### src/rtl/uart_tx_frame.sv
// UART transmitter: start bit, DATA_BITS data bits LSB first, optional parity, STOP_BITS stop bits.
// Optional TX FIFO in front of the shifter, enabled by the macro UART_TX_FIFO_EN.
module uart_tx_frame #(
  parameter int CLK_REF    = 100,
  parameter int BAUD_RATE  = 115200,
  parameter int DATA_BITS  = 8,
  parameter int PARITY     = 0,
  parameter int STOP_BITS  = 1,
  parameter int FIFO_DEPTH = 4
) (
  input  logic                 clk_ref,
  input  logic                 rst,
  input  logic [DATA_BITS-1:0] i_tx_data,
  input  logic                 i_tx_valid,
  output logic                 o_tx_ready,
  output logic                 o_txd,
  output logic                 o_tx_busy,
  output logic                 o_tx_done,
  output logic [3:0]           o_bit_cnt
`ifdef UART_TX_FIFO_EN
  ,
  output logic [$clog2(FIFO_DEPTH):0] o_fifo_level
`endif
);

  localparam int BIT_CYCLES = CLK_REF * 32'sd1000000 / BAUD_RATE;
  localparam int CW         = (BIT_CYCLES > 32'sd1) ? $clog2(BIT_CYCLES) : 32'sd1;
  localparam logic [CW-1:0] BAUD_LAST = CW'(BIT_CYCLES - 32'sd1);
  localparam logic [3:0]    DATA_LAST = 4'(DATA_BITS);
  localparam logic [3:0]    LAST_IDX  = 4'(DATA_BITS + int'(PARITY != 32'sd0) + STOP_BITS);

  if (DATA_BITS < 32'sd5 || DATA_BITS > 32'sd9 || PARITY < 32'sd0 || PARITY > 32'sd2 ||
      (STOP_BITS != 32'sd1 && STOP_BITS != 32'sd2) || BIT_CYCLES < 32'sd1) begin : g_bad_param
    $error("uart_tx_frame: illegal parameter combination");
  end

  typedef enum logic [2:0] {
    S_IDLE   = 3'd0,
    S_START  = 3'd1,
    S_DATA   = 3'd2,
    S_PARITY = 3'd3,
    S_STOP   = 3'd4
  } state_t;

  function automatic logic parity_bit(input logic [DATA_BITS-1:0] w);
    if (PARITY == 32'sd1) begin
      return ~^w;
    end else begin
      return ^w;
    end
  endfunction

  state_t               state_q;
  logic [CW-1:0]        baud_q;
  logic [DATA_BITS-1:0] shift_q;
  logic                 par_q;
  logic                 txd_q;
  logic                 busy_q;
  logic                 done_q;
  logic                 ready_q;
  logic                 ready_d;
  logic [3:0]           bit_cnt_q;
  logic                 tick_s;
  logic                 end_s;
  logic                 load_s;
  logic [DATA_BITS-1:0] word_s;

  assign tick_s = (baud_q == BAUD_LAST);
  assign end_s  = (state_q == S_STOP) && tick_s && (bit_cnt_q == LAST_IDX);

`ifdef UART_TX_FIFO_EN
  localparam int AW = $clog2(FIFO_DEPTH);

  logic [DATA_BITS-1:0] mem_q [FIFO_DEPTH];
  logic [AW:0]          wr_ptr_q;
  logic [AW:0]          rd_ptr_q;
  logic [AW:0]          level_s;
  logic [AW:0]          level_d;
  logic                 push_s;

  assign level_s = wr_ptr_q - rd_ptr_q;
  assign push_s  = i_tx_valid && (level_s != (AW+1)'(FIFO_DEPTH));
  // A frame starts from IDLE, or straight out of the last stop bit, whenever a word is queued.
  assign load_s  = (level_s != {(AW+1){1'b0}}) && ((state_q == S_IDLE) || end_s);
  assign word_s  = mem_q[rd_ptr_q[AW-1:0]];
  assign level_d = level_s + (AW+1)'(push_s) - (AW+1)'(load_s);
  assign ready_d = (level_d != (AW+1)'(FIFO_DEPTH));
  assign o_fifo_level = level_s;

  // FIFO pointers.
  always_ff @(posedge clk_ref) begin
    if (rst) begin
      wr_ptr_q <= {(AW+1){1'b0}};
      rd_ptr_q <= {(AW+1){1'b0}};
    end else begin
      if (push_s) begin
        wr_ptr_q <= wr_ptr_q + (AW+1)'(1);
      end
      if (load_s) begin
        rd_ptr_q <= rd_ptr_q + (AW+1)'(1);
      end
    end
  end

  // FIFO storage.
  always_ff @(posedge clk_ref) begin
    if (push_s) begin
      mem_q[wr_ptr_q[AW-1:0]] <= i_tx_data;
    end
  end
`else
  assign load_s = (state_q == S_IDLE) && i_tx_valid && ready_q;
  assign word_s = i_tx_data;

  // Ready drops on acceptance and returns with the end of the frame.
  always_comb begin
    ready_d = ready_q;
    if (load_s) begin
      ready_d = 1'b0;
    end else if (end_s) begin
      ready_d = 1'b1;
    end else begin
      ready_d = ready_q;
    end
  end
`endif

  // Registered ready.
  always_ff @(posedge clk_ref) begin
    if (rst) begin
      ready_q <= 1'b1;
    end else begin
      ready_q <= ready_d;
    end
  end

  // Frame sequencer with registered line, busy, done and bit index.
  always_ff @(posedge clk_ref) begin
    if (rst) begin
      state_q   <= S_IDLE;
      baud_q    <= {CW{1'b0}};
      shift_q   <= {DATA_BITS{1'b0}};
      par_q     <= 1'b0;
      txd_q     <= 1'b1;
      busy_q    <= 1'b0;
      done_q    <= 1'b0;
      bit_cnt_q <= 4'd0;
    end else begin
      done_q <= 1'b0;
      baud_q <= (state_q == S_IDLE || tick_s) ? {CW{1'b0}} : baud_q + CW'(1);
      case (state_q)
        S_IDLE: begin
          bit_cnt_q <= 4'd0;
          if (load_s) begin
            state_q <= S_START;
            shift_q <= word_s;
            par_q   <= parity_bit(word_s);
            txd_q   <= 1'b0;
            busy_q  <= 1'b1;
          end else begin
            txd_q  <= 1'b1;
            busy_q <= 1'b0;
          end
        end
        S_START: begin
          if (tick_s) begin
            state_q   <= S_DATA;
            txd_q     <= shift_q[0];
            shift_q   <= shift_q >> 1;
            bit_cnt_q <= 4'd1;
          end
        end
        S_DATA: begin
          if (tick_s) begin
            bit_cnt_q <= bit_cnt_q + 4'd1;
            if (bit_cnt_q != DATA_LAST) begin
              txd_q   <= shift_q[0];
              shift_q <= shift_q >> 1;
            end else if (PARITY != 32'sd0) begin
              state_q <= S_PARITY;
              txd_q   <= par_q;
            end else begin
              state_q <= S_STOP;
              txd_q   <= 1'b1;
            end
          end
        end
        S_PARITY: begin
          if (tick_s) begin
            state_q   <= S_STOP;
            txd_q     <= 1'b1;
            bit_cnt_q <= bit_cnt_q + 4'd1;
          end
        end
        S_STOP: begin
          if (end_s) begin
            done_q    <= 1'b1;
            bit_cnt_q <= 4'd0;
            if (load_s) begin
              state_q <= S_START;
              shift_q <= word_s;
              par_q   <= parity_bit(word_s);
              txd_q   <= 1'b0;
              busy_q  <= 1'b1;
            end else begin
              state_q <= S_IDLE;
              txd_q   <= 1'b1;
              busy_q  <= 1'b0;
            end
          end else if (tick_s) begin
            bit_cnt_q <= bit_cnt_q + 4'd1;
          end
        end
        default: begin
          state_q   <= S_IDLE;
          txd_q     <= 1'b1;
          busy_q    <= 1'b0;
          bit_cnt_q <= 4'd0;
        end
      endcase
    end
  end

  assign o_tx_ready = ready_q;
  assign o_txd      = txd_q;
  assign o_tx_busy  = busy_q;
  assign o_tx_done  = done_q;
  assign o_bit_cnt  = bit_cnt_q;

endmodule

### config.mk
export PLATFORM = asap7
export DESIGN_NAME = uart_tx_frame
export DESIGN_NICKNAME = d
export VERILOG_FILES = /design/src/rtl/uart_tx_frame.sv
export SDC_FILE = /design/constraint.sdc
export NUM_CORES = 1
export LEC_CHECK = 0
export CAP_MARGIN = 5
export CORE_MARGIN = 1.5
export CORE_UTILIZATION = 30
export CORNER = BC
export DETAILED_ROUTE_END_ITERATION = 7
export DONT_BUFFER_PORTS = 1
export HOLD_SLACK_MARGIN = 10.0
export PLACE_DENSITY = 0.55
export SLEW_MARGIN = 0
export SYNTH_ARGS = -nofsm -noshare
export SYNTH_HDL_FRONTEND = slang
export SYNTH_SLANG_ARGS = --single-unit
### constraint.sdc
# times in ps, capacitances in fF
create_clock -name clk_ref -period 280 [get_ports clk_ref]
set_clock_uncertainty 20 [all_clocks]
set_input_delay 56 -clock clk_ref [delete_from_list [all_inputs] [get_ports clk_ref]]
set_output_delay 56 -clock clk_ref [all_outputs]
set_load 1 [all_outputs]
==> qor.csv, run 1 <==
stage,metric,value,unit
layout,fin_cells,237,
timing,worst_pin_slew,81.96,ps
synthesis,synth_xor_xnor_area_share,5.016,%
setup_path,critPathMaxFanout,12,
global_routing,overflow,0,
drt,wl,406,µm
layout,fin_nets,185,
drt,vias_per_cell,6.211,
cts,clk_pin_slew,21,ps
synthesis,avgSynthCellArea,0.1335,µm²
cts,root_buffer,BUFx2,
cts,postCtsSetupBuffers,0,
power,ir_worst_vdd,0.002788,V
timing,setup_violations,0,
floorplanning,die_h,11.75,µm
synthesis,synth-seq-cells,29,
cts,clk_latency,36,ps
power,p_sw_share,24.46,%
setup_path,crit_type,register to register,
power,p_total,0.0003351,W
global_routing,grt_max_degree,18,
synthesis,synthTopCellsByArea,"DFFHQNx1 (37%), AO211x2 (7.1%), AND3x1 (6.1%)",
global_routing,grt_util_all_layers,3.749,%
layout,fillers,335,
power,powerDensity,13350,mW/mm²
drt,antenna_left,0,
power,p_leak,14.06,nW
setup_path,required,298,ps
floorplanning,die-area,138.0,µm²
layout,multi_input_area,12.77,µm²
job,drv_cap,0,
timing,hold_viol,0,
placed_design,io_buffers,0,
synthesis,ys_seq_area_share,36.83,%
timing,finalCritPeriodShare,84.21,%
drt,drtPass1Iterations,2,
drt,drc,0,
run_status,status,"finished, final reports clean",
drt,vias,1472,
drt,wl_m3,182,µm
layout,regArea,8.456,µm²
setup_path,cp.arrival,253,ps
power,power.switching,0.00008196,W
cts,cts_max_level,2,
power,p_comb_share,13.8,%
global_routing,grt_pass1_vias,1333,
power,clockPowerShare,36.0,%
cts,clock_sinks,29,
floorplanning,rows,31,
synthesis,yosys_warnings,1,
placed_design,place.gp.congestion,0.5511,
synthesis,ys_types,35,
drt,wl_m2,171,µm
timing,max_freq,4241,MHz
drt,routed.top_layer,M5,
global_routing,grt_pass1_wl,658,µm
timing,rsz0062_at_grt,false,
synthesis,synth_comb_area_leader,compound AO/OA/AOI/OAI gates,
synthesis,synth_top_area_share,36.83,%
floorplanning,start_util,31.56,%
synthesis,netlist_area,22.96,µm²
timing,final_max_slew_viol_count,0,
synthesis,yosysTopAreaCell,DFFHQNx1,
placed_design,hpwl,301.5,µm
synthesis,syn-num-nets,183,
setup_path,start_kind,register,
power,share_seq_of_total_power,50.2,%
timing,min_period,235.8,ps
cts,cts_tree,done,
setup_path,setup.worst_path.end_class,register,
floorplanning,io-pin-count,19,
cts,clk_path_buf_depth,2,
drt,route.m4.wl,38,µm
placed_design,dp_cells,226,
layout,antennaDiodeCount,0,
floorplanning,core-area,72.77,µm²
layout,drive_gt1_share,32.57,%
drt,drtIter0Drc,53,
synthesis,syn_inst,172,
synthesis,synthAdderAreaFrac,0,%
timing,max-slew-margin-rel,74.39,%
power,internal_power,0.0002531,W
worst_hold_path,min_path_type,input pin to register,
synthesis,synthSimpleGateAreaFrac,24.57,%
layout,finalInstanceArea,25.11,µm²
floorplanning,dieWidth,11.75,µm
timing,tns,0,ps
synthesis,synth_compound_area_share,26.03,%
layout,syn_to_final_growth,9.336,%
cts,numCtsBuffers,5,
placed_design,place_area,24.06,µm²
drt,routedWlPerCell,1.713,µm
==> state kept, by name, summed over array words and instances (netlist names) <==
register / flops
o_tx_ready: 1
o_tx_done: 1
state_q: 3
o_bit_cnt: 4
shift_q: 8
o_txd: 1
o_tx_busy: 1
baud_q: 10
==> path summary, 6_finish.rpt <==
path	from	endpoint	slack (ps)	cells after the start
setup reg to reg	baud_q[5]	baud_q[9]	44	5
setup / recovery	baud_q[5]	baud_q[9]	44	5
hold / removal	i_tx_data[7]	shift_q[7]	14	2
hold reg to reg	baud_q[6]	baud_q[6]	28	2
==> per-layer routing <==
layer  GRT usage, %  vias to the layer above
M1                -                      608
M6                0                        0
M3            6.479                       69
M2            8.653                      779
M5            1.289                        0
M4            2.063                       16
M7                0                        -
==> repair_timing <==
| item | 4_1_cts | 5_1_grt |
|---|---|---|
| hold buffers | 3 | 0 |
| hold endpoints to repair | 4 | 0 |
| gates resized for setup | 0 | 0 |
==> power groups by stage <==
stage | Combinational [W] | Sequential (W) | Clock, W
floorplan | 0.0000435 | 0.000174 | 0
global placement | 0.0000455 | 0.000174 | 0
detailed placement | 0.0000454 | 0.000174 | 0
CTS | 0.0000466 | 0.000168 | 0.000123
global route | 0.0000486 | 0.000168 | 0.000128
finish | 0.0000462 | 0.000168 | 0.000121
==> critical path: stages, from the launching register on <==
cell and delay [ps]:
DFFHQNx1 47, OR2x2 20, OR5x1 51, NOR2x2 32
NOR3x1 37, AND2x2 26
==> synthesized netlist by cell type <==
cell	number
AND2x2	6
AND3x1	16
AND4x1	1
AND4x2	1
AND5x1	1
AO211x2	7
AO21x1	10
AO221x1	1
AO32x1	2
AOI211x1	1
AOI21x1	2
BUFx2	5
BUFx3	2
BUFx4f	1
BUFx6f	1
DFFHQNx1	29
INVx1	20
INVx2	1
NAND2x1	10
NOR2x1	3
NOR2x2	1
NOR3x1	1
OA211x2	11
OA21x2	7
OA31x2	1
OAI21x1	4
OR2x2	3
OR2x4	1
OR3x1	8
OR3x2	1
OR4x1	4
OR5x1	3
XNOR2x1	2
XNOR2x2	1
XOR2x2	4
==> cell type report <==
class                           count  share of cell area (%)
Multi-Input combinational cell    113                   50.87
Sequential cell                    29                   33.68
Tap cell                           62                   7.201
Inverter                           21                   3.717
Clock buffer                        8                   3.310
Timing Repair Buffer                4                   1.220
==> metrics by stage <==
step           utilization, %  worst slack, ps  hold WS, ps
6_report                34.50            44.20        14.27
5_1_grt                 34.50            40.58        12.23
4_1_cts                 34.50            47.21        13.30
3_5_place_dp            33.06            43.08        27.76
3_3_place_gp            33.06            44.55        27.35
2_1_floorplan               -            59.90        25.45
==> cells in the final DEF (no fill, tap or decap), types with 6 or more instances in the layout <==
| cell | instances |
|---|---|
| DFFHQNx1 | 29 |
| INVx1 | 20 |
| AND3x1 | 16 |
| OA211x2 | 11 |
| NAND2x1 | 10 |
| AO21x1 | 10 |
| OR3x1 | 8 |
| BUFx2 | 8 |
| OA21x2 | 7 |
| AO211x2 | 7 |
| AND2x2 | 6 |
==> cell families after synthesis <==
logic type / Yosys count
AOI/OAI and AO/OA: 46
and+or+nand+nor: 60
xor gates and xnor gates: 7
buffers and inverters: 30
DFF: 29
Note: power is estimated with default switching activity, not from simulation.
==> inputs of run 2 (changes only) <==
==> constraint.sdc (replaced) <==
# times in ps, capacitances in fF
create_clock -name clk_ref -period 240 [get_ports clk_ref]
set_clock_uncertainty 20 [all_clocks]
set_input_delay 48 -clock clk_ref [delete_from_list [all_inputs] [get_ports clk_ref]]
set_output_delay 48 -clock clk_ref [all_outputs]
set_load 1 [all_outputs]
==> run 2 against run 1 <==
Sequential power up 17%. Worst setup slack worse by 28 ps. Critical endpoint is now shift_q[7]. Power up 19%. Worst hold slack better by 2.5 ps. Clock-buffer cell count unchanged. Fmax up 5.1%. Largest power group unchanged.
==> qor.csv, run 2 (same netlist as run 1, synthesis figures left out) <==
stage,metric,value,unit,change
run_status,status,"finished, final reports clean",,unchanged
job,drv_cap,0,,unchanged
timing,final_max_slew_viol_count,0,,unchanged
layout,largest_register_ffs,10,,unchanged
drt,drc,0,,unchanged
worst_hold_path,holdPathStages,3,,was 2
layout,fin_nets,208,,was 185
floorplanning,core-area,72.77,µm²,unchanged
power,p_sw_share,24.82,%,was 24.46%
power,powerDensity,14740,mW/mm²,was 13350 mW/mm²
setup_path,start_kind,register,,unchanged
global_routing,overflow,0,,unchanged
floorplanning,rows,31,,unchanged
setup_path,slowest_delay,50,ps,was 51 ps
cts,cts_max_level,2,,unchanged
layout,final_common_cell,DFFHQNx1,,unchanged
cts,root_buffer,BUFx2,,unchanged
layout,syn_to_final_growth,17.53,%,was 9.336%
layout,multi_input_area,12.77,µm²,unchanged
floorplanning,dieWidth,11.75,µm,unchanged
placed_design,dp_cells,236,,was 226
floorplanning,die-area,138.0,µm²,unchanged
drt,drtPass1Iterations,2,,unchanged
timing,hold_viol,0,,unchanged
power,p_leak,16.17,nW,was 14.06 nW
power,ir_worst_vdd,0.002784,V,was 0.002788 V
drt,drtIter0Drc,47,,was 53
placed_design,hpwl,309.2,µm,was 301.5 µm
timing,worst_pin_slew,81.29,ps,was 81.96 ps
power,p_total,0.0003977,W,was 0.0003351 W
setup_path,crit_type,register to register,,unchanged
setup_path,crit_chain,INVx1 -> OR4x1 -> OA211x2 -> AOI21x1 -> AO32x1 -> BUFx2,,was OR2x2 -> OR5x1 -> NOR2x2 -> NOR3x1 -> AND2x2
power,power.switching,0.00009871,W,was 0.00008196 W
timing,whs,16.78,ps,was 14.27 ps
setup_path,worstReg2RegEnd,shift_q[7],,was baud_q[9]
cts,clk_pin_slew,22,ps,was 21 ps
global_routing,grt_util_all_layers,3.830,%,was 3.749%
drt,wl,422,µm,was 406 µm
drt,vias_per_cell,6.212,,was 6.211
floorplanning,io-pin-count,19,,unchanged
global_routing,grt_max_degree,18,,unchanged
drt,vias,1615,,was 1472
cts,cts_tree,done,,unchanged
placed_design,place.gp.congestion,0.5523,,was 0.5511
setup_path,cpMaxStageDelayCell,DFFHQNx1,,was OR5x1
timing,rsz0062_at_grt,false,,unchanged
timing,setup_violations,0,,unchanged
setup_path,r2r_start,o_bit_cnt[1],,was baud_q[5]
power,internal_power,0.0002990,W,was 0.0002531 W
power,p_comb_share,14.9,%,was 13.8%
layout,final_cell_mix,"DFFHQNx1 (29), INVx1 (20), BUFx2 (17)",,"was DFFHQNx1 (29), INVx1 (20), AND3x1 (16)"
worst_hold_path,min_path_type,input pin to register,,unchanged
floorplanning,start_util,31.56,%,unchanged
drt,routedWlPerCell,1.623,µm,was 1.713 µm
cts,numCtsBuffers,5,,unchanged
layout,fin_cells,260,,was 237
timing,min_period,224.3,ps,was 235.8 ps
layout,fillers,352,,was 335
setup_path,rrSetupSlack,16,ps,was 44 ps
setup_path,reg2reg_depth,6,,was 5
drt,antenna_left,0,,unchanged
setup_path,critPathMaxFanout,8,,was 12
timing,max-slew-margin-rel,74.60,%,was 74.39%
setup_path,cp.arrival,234,ps,was 253 ps
placed_design,io_buffers,0,,unchanged
setup_path,required,250,ps,was 298 ps
timing,tns,0,ps,unchanged
layout,largest-register,baud_q,,unchanged
layout,antennaDiodeCount,0,,unchanged
layout,fin_util,37.09,%,was 34.50%
cts,cts_resized,0,,unchanged
global_routing,grt_pass1_vias,1424,,was 1333
floorplanning,die_h,11.75,µm,unchanged
power,share_seq_of_total_power,49.3,%,was 50.2%
setup_path,setup.worst_path.end_class,register,,unchanged
worst_hold_path,min-delay-start,i_tx_data[7],,unchanged
layout,drive_gt1_share,40.40,%,was 32.57%
worst_hold_path,hold_end,shift_q[7],,unchanged
cts,clk_latency,38,ps,was 36 ps
timing,finalCritPeriodShare,93.44,%,was 84.21%
layout,regArea,8.456,µm²,unchanged
global_routing,grt_pass1_wl,671,µm,was 658 µm
cts,clock_sinks,29,,unchanged
cts,clk_path_buf_depth,2,,unchanged
power,clockPowerShare,35.8,%,was 36.0%
timing,max_freq,4459,MHz,was 4241 MHz
-- run 2: timing repair --
item | 4_1_cts | 5_1_grt
hold endpoints to repair | 11 | 6
hold buffers | 6 | 6
setup buffers | 0 | 4
endpoints found under the setup margin | 0 | 1
-- run 2: per-layer routing --
| layer | track usage, % | part of all wire (%) | up-vias | wire length [µm] |
|---|---|---|---|---|
| M7 | 0 | 0 | - | 0 |
| M6 | 0 | 0 | 0 | 0 |
| M5 | 1.619 | 4.0 | 0 | 17 |
| M4 | 2.354 | 10 | 16 | 42 |
| M3 | 6.680 | 44 | 71 | 187 |
| M2 | 8.279 | 42 | 874 | 176 |
| M1 | - | - | 654 | - |
-- run 2: worst max path at each step --
stage               depth (start not counted)         start      endpoint  slack, ps
floorplan                                   6     baud_q[5]  o_bit_cnt[3]         20
global placement                            5     baud_q[6]     baud_q[9]         16
detailed placement                          5     baud_q[6]    shift_q[7]         11
CTS                                         6     baud_q[6]    shift_q[7]          3
global route                                6    state_q[1]    shift_q[7]          9
finish                                      6  o_bit_cnt[1]    shift_q[7]         16
-- run 2: layout make-up --
class / instances / share of cell area (%)
clock buffer: 8 / 3.079
timing repair buffer: 27 / 8.104
sequential: 29 / 31.33
multi-input combinational: 113 / 47.33
inverter: 21 / 3.458
tap: 62 / 6.699
-- run 2: worst max-delay path: cells and delay by family, from the launching register on --
family                 cells  cell delay, ps
AOI/OAI and AO/OA          3              88
buffers and inverters      2              25
DFF                        1              50
and+or+nand+nor            1              32
-- run 2: stage by stage --
stage          area, µm²  worst slack (ps)
2_1_floorplan      22.96             19.90
3_3_place_gp       24.93             15.86
3_5_place_dp       24.93             11.14
4_1_cts            26.20             2.664
5_1_grt            26.99             8.621
6_report           26.99             15.74
-- run 2: power groups by stage --
stage          sequential [W]  clock (W)  combinational, W
6_report             0.000196   0.000142         0.0000592
3_3_place_gp         0.000203          0         0.0000545
5_1_grt              0.000197   0.000150         0.0000621
3_5_place_dp         0.000204          0         0.0000545
2_1_floorplan        0.000203          0         0.0000508
4_1_cts              0.000196   0.000145         0.0000573
==> inputs of run 3 (changes only) <==
--- a/config.mk
+++ b/config.mk
@@ -6,14 +6,15 @@
 export NUM_CORES = 1
 export LEC_CHECK = 0
 export CAP_MARGIN = 5
-export CORE_MARGIN = 1.5
+export CELL_PAD_IN_SITES_DETAIL_PLACEMENT = 0
+export CELL_PAD_IN_SITES_GLOBAL_PLACEMENT = 1
 export CORE_UTILIZATION = 30
 export CORNER = BC
 export DETAILED_ROUTE_END_ITERATION = 7
 export DONT_BUFFER_PORTS = 1
 export HOLD_SLACK_MARGIN = 10.0
-export PLACE_DENSITY = 0.55
-export SLEW_MARGIN = 0
+export PLACE_DENSITY = 0.63
+export SLEW_MARGIN = 20
 export SYNTH_ARGS = -nofsm -noshare
 export SYNTH_HDL_FRONTEND = slang
 export SYNTH_SLANG_ARGS = --single-unit
==> run 3 against run 2 <==
Routed wire length unchanged. Highest routed layer unchanged. Final cell count down 1.2%. Largest power group unchanged. Worst hold slack worse by 4.8 ps. Utilization down 1.9 points. Clock power down 21%. Die area down 16%. Fmax down 4.8%.
==> qor.csv, run 3 (same netlist as run 1, synthesis figures left out) <==
stage,metric,value,unit,change
drt,drtPass1Iterations,3,,was 2
timing,setup_violations,0,,unchanged
drt,wl,422,µm,unchanged
setup_path,required,256,ps,was 250 ps
cts,cts.hold.buffers_added,7,,was 6
cts,postCtsSetupBuffers,0,,unchanged
cts,cts_tree,done,,unchanged
layout,antennaDiodeCount,0,,unchanged
drt,route.m4.wl,31,µm,was 42 µm
floorplanning,rows,32,,was 31
layout,final_common_cell,DFFHQNx1,,unchanged
global_routing,overflow,0,,unchanged
layout,drive_gt1_share,38.86,%,was 40.40%
floorplanning,die_h,10.75,µm,was 11.75 µm
placed_design,dpl_worst_slack,15.84,ps,was 11.14 ps
timing,hold_viol,0,,unchanged
power,p_leak,15.55,nW,was 16.17 nW
cts,clk_pin_slew,22,ps,about the same
timing,tns,0,ps,unchanged
layout,finalInstanceArea,26.43,µm²,was 26.99 µm²
power,ir_worst_vdd,0.002270,V,was 0.002784 V
cts,root_buffer,BUFx2,,unchanged
timing,min_period,235.6,ps,was 224.3 ps
timing,worst_pin_slew,82.47,ps,was 81.29 ps
placed_design,io_buffers,0,,unchanged
drt,drc,0,,unchanged
setup_path,start_kind,register,,unchanged
global_routing,grt_util_all_layers,4.791,%,was 3.830%
cts,numCtsBuffers,5,,unchanged
setup_path,crit_type,register to register,,unchanged
floorplanning,core-area,75.12,µm²,was 72.77 µm²
cts,cts_max_level,2,,unchanged
drt,routedWlPerCell,1.642,µm,was 1.623 µm
global_routing,grt_pass1_wl,685,µm,was 671 µm
timing,max-slew-margin-rel,74.23,%,was 74.60%
layout,largest-register,baud_q,,unchanged
timing,final_max_slew_viol_count,0,,unchanged
power,powerDensity,13880,mW/mm²,was 14740 mW/mm²
power,p_total,0.0003668,W,was 0.0003977 W
drt,antenna_left,0,,unchanged
global_routing,grt_pass1_vias,1479,,was 1424
floorplanning,dieWidth,10.75,µm,was 11.75 µm
floorplanning,die-area,115.5,µm²,was 138.0 µm²
drt,wl_m3,184,µm,was 187 µm
layout,fin_nets,203,,was 208
cts,clk_path_buf_depth,2,,unchanged
layout,final_cell_mix,"DFFHQNx1 (29), INVx1 (20), AND3x1 (16), BUFx2 (16), BUFx3 (12)",,"was DFFHQNx1 (29), INVx1 (20), BUFx2 (17)"
run_status,status,"finished, final reports clean",,unchanged
placed_design,hpwl,310.7,µm,was 309.2 µm
layout,largest_register_ffs,10,,unchanged
cts,cts_resized,0,,unchanged
placed_design,place.gp.congestion,0.5315,,was 0.5523
floorplanning,io-pin-count,19,,unchanged
global_routing,grt_max_degree,18,,unchanged
timing,finalCritPeriodShare,98.15,%,was 93.44%
job,drv_cap,0,,unchanged
drt,vias,1537,,was 1615
setup_path,critPathMaxFanout,10,,was 8
drt,drtIter0Drc,56,,was 47
layout,syn_to_final_growth,15.11,%,was 17.53%
worst_hold_path,min_path_type,input pin to register,,unchanged
floorplanning,start_util,30.57,%,was 31.56%
timing,rsz0062_at_grt,false,,unchanged
layout,fin_util,35.19,%,was 37.09%
cts,clk_latency,37,ps,was 38 ps
timing,max_freq,4245,MHz,was 4459 MHz
drt,wl_m2,186,µm,was 176 µm
placed_design,place_area,25.08,µm²,was 24.93 µm²
setup_path,setup.worst_path.end_class,register,,unchanged
timing,fin_ws,4.449,ps,was 15.74 ps
setup_path,cp.arrival,252,ps,was 234 ps
drt,vias_per_cell,5.981,,was 6.212
cts,clock_sinks,29,,unchanged
## run 3: changes by cell type in the layout (fill, tap and decap cells not counted), sizes merged
cell	delta
INV	+1
BUF	-6
## run 3: per-stage QoR
| step | hold slack, ps | instances |
|---|---|---|
| 6_report | 11.96 | 257 |
| 5_1_grt | 10.20 | 257 |
| 4_1_cts | 10.02 | 254 |
| 3_5_place_dp | 23.86 | 239 |
| 3_3_place_gp | 23.91 | 239 |
| 2_1_floorplan | 25.45 | 172 |
## run 3: report_power, final
group / leakage, nW / switching, W / internal (W)
Clock: 0.397 / 0.0000665 / 0.0000454
Sequential: 4.69 / 0.00000430 / 0.000192
Combinational: 10.5 / 0.0000279 / 0.0000307
## run 3: worst paths after layout
kind | start | end | slack (ps) | cells past startpoint
worst max-delay path | baud_q[6] | shift_q[7] | 4 | 6
worst min-delay path | i_tx_data[2] | shift_q[2] | 12 | 2
worst max register to register | baud_q[6] | shift_q[7] | 4 | 6
worst min register to register | o_tx_ready | o_tx_ready | 29 | 2
## run 3: final cells by class
class                           instances  area (µm²)
Fill cell                             386       48.68
Multi-Input combinational cell        113       12.77
Sequential cell                        29       8.456
Tap cell                               64       1.866
Timing Repair Buffer                   22       1.779
Inverter                               21      0.9331
Clock buffer                            7      0.5540
Clock inverter                          1     0.07290
## run 3: critical path: stages (launching register included)
cell      delay [ps]
DFFHQNx1          40
OR2x2             18
OR5x1             51
NOR2x2            31
AOI21x1           28
AO32x1            30
BUFx2             14
## run 3: metal layers
| layer | track usage [%] | share of wire, % | vias to the layer above |
|---|---|---|---|
| M1 | - | - | 644 |
| M2 | 10.93 | 44 | 835 |
| M3 | 8.336 | 44 | 44 |
| M4 | 2.367 | 7.3 | 14 |
| M5 | 2.050 | 4.5 | 0 |
| M6 | 0 | 0 | 0 |
| M7 | 0 | 0 | - |
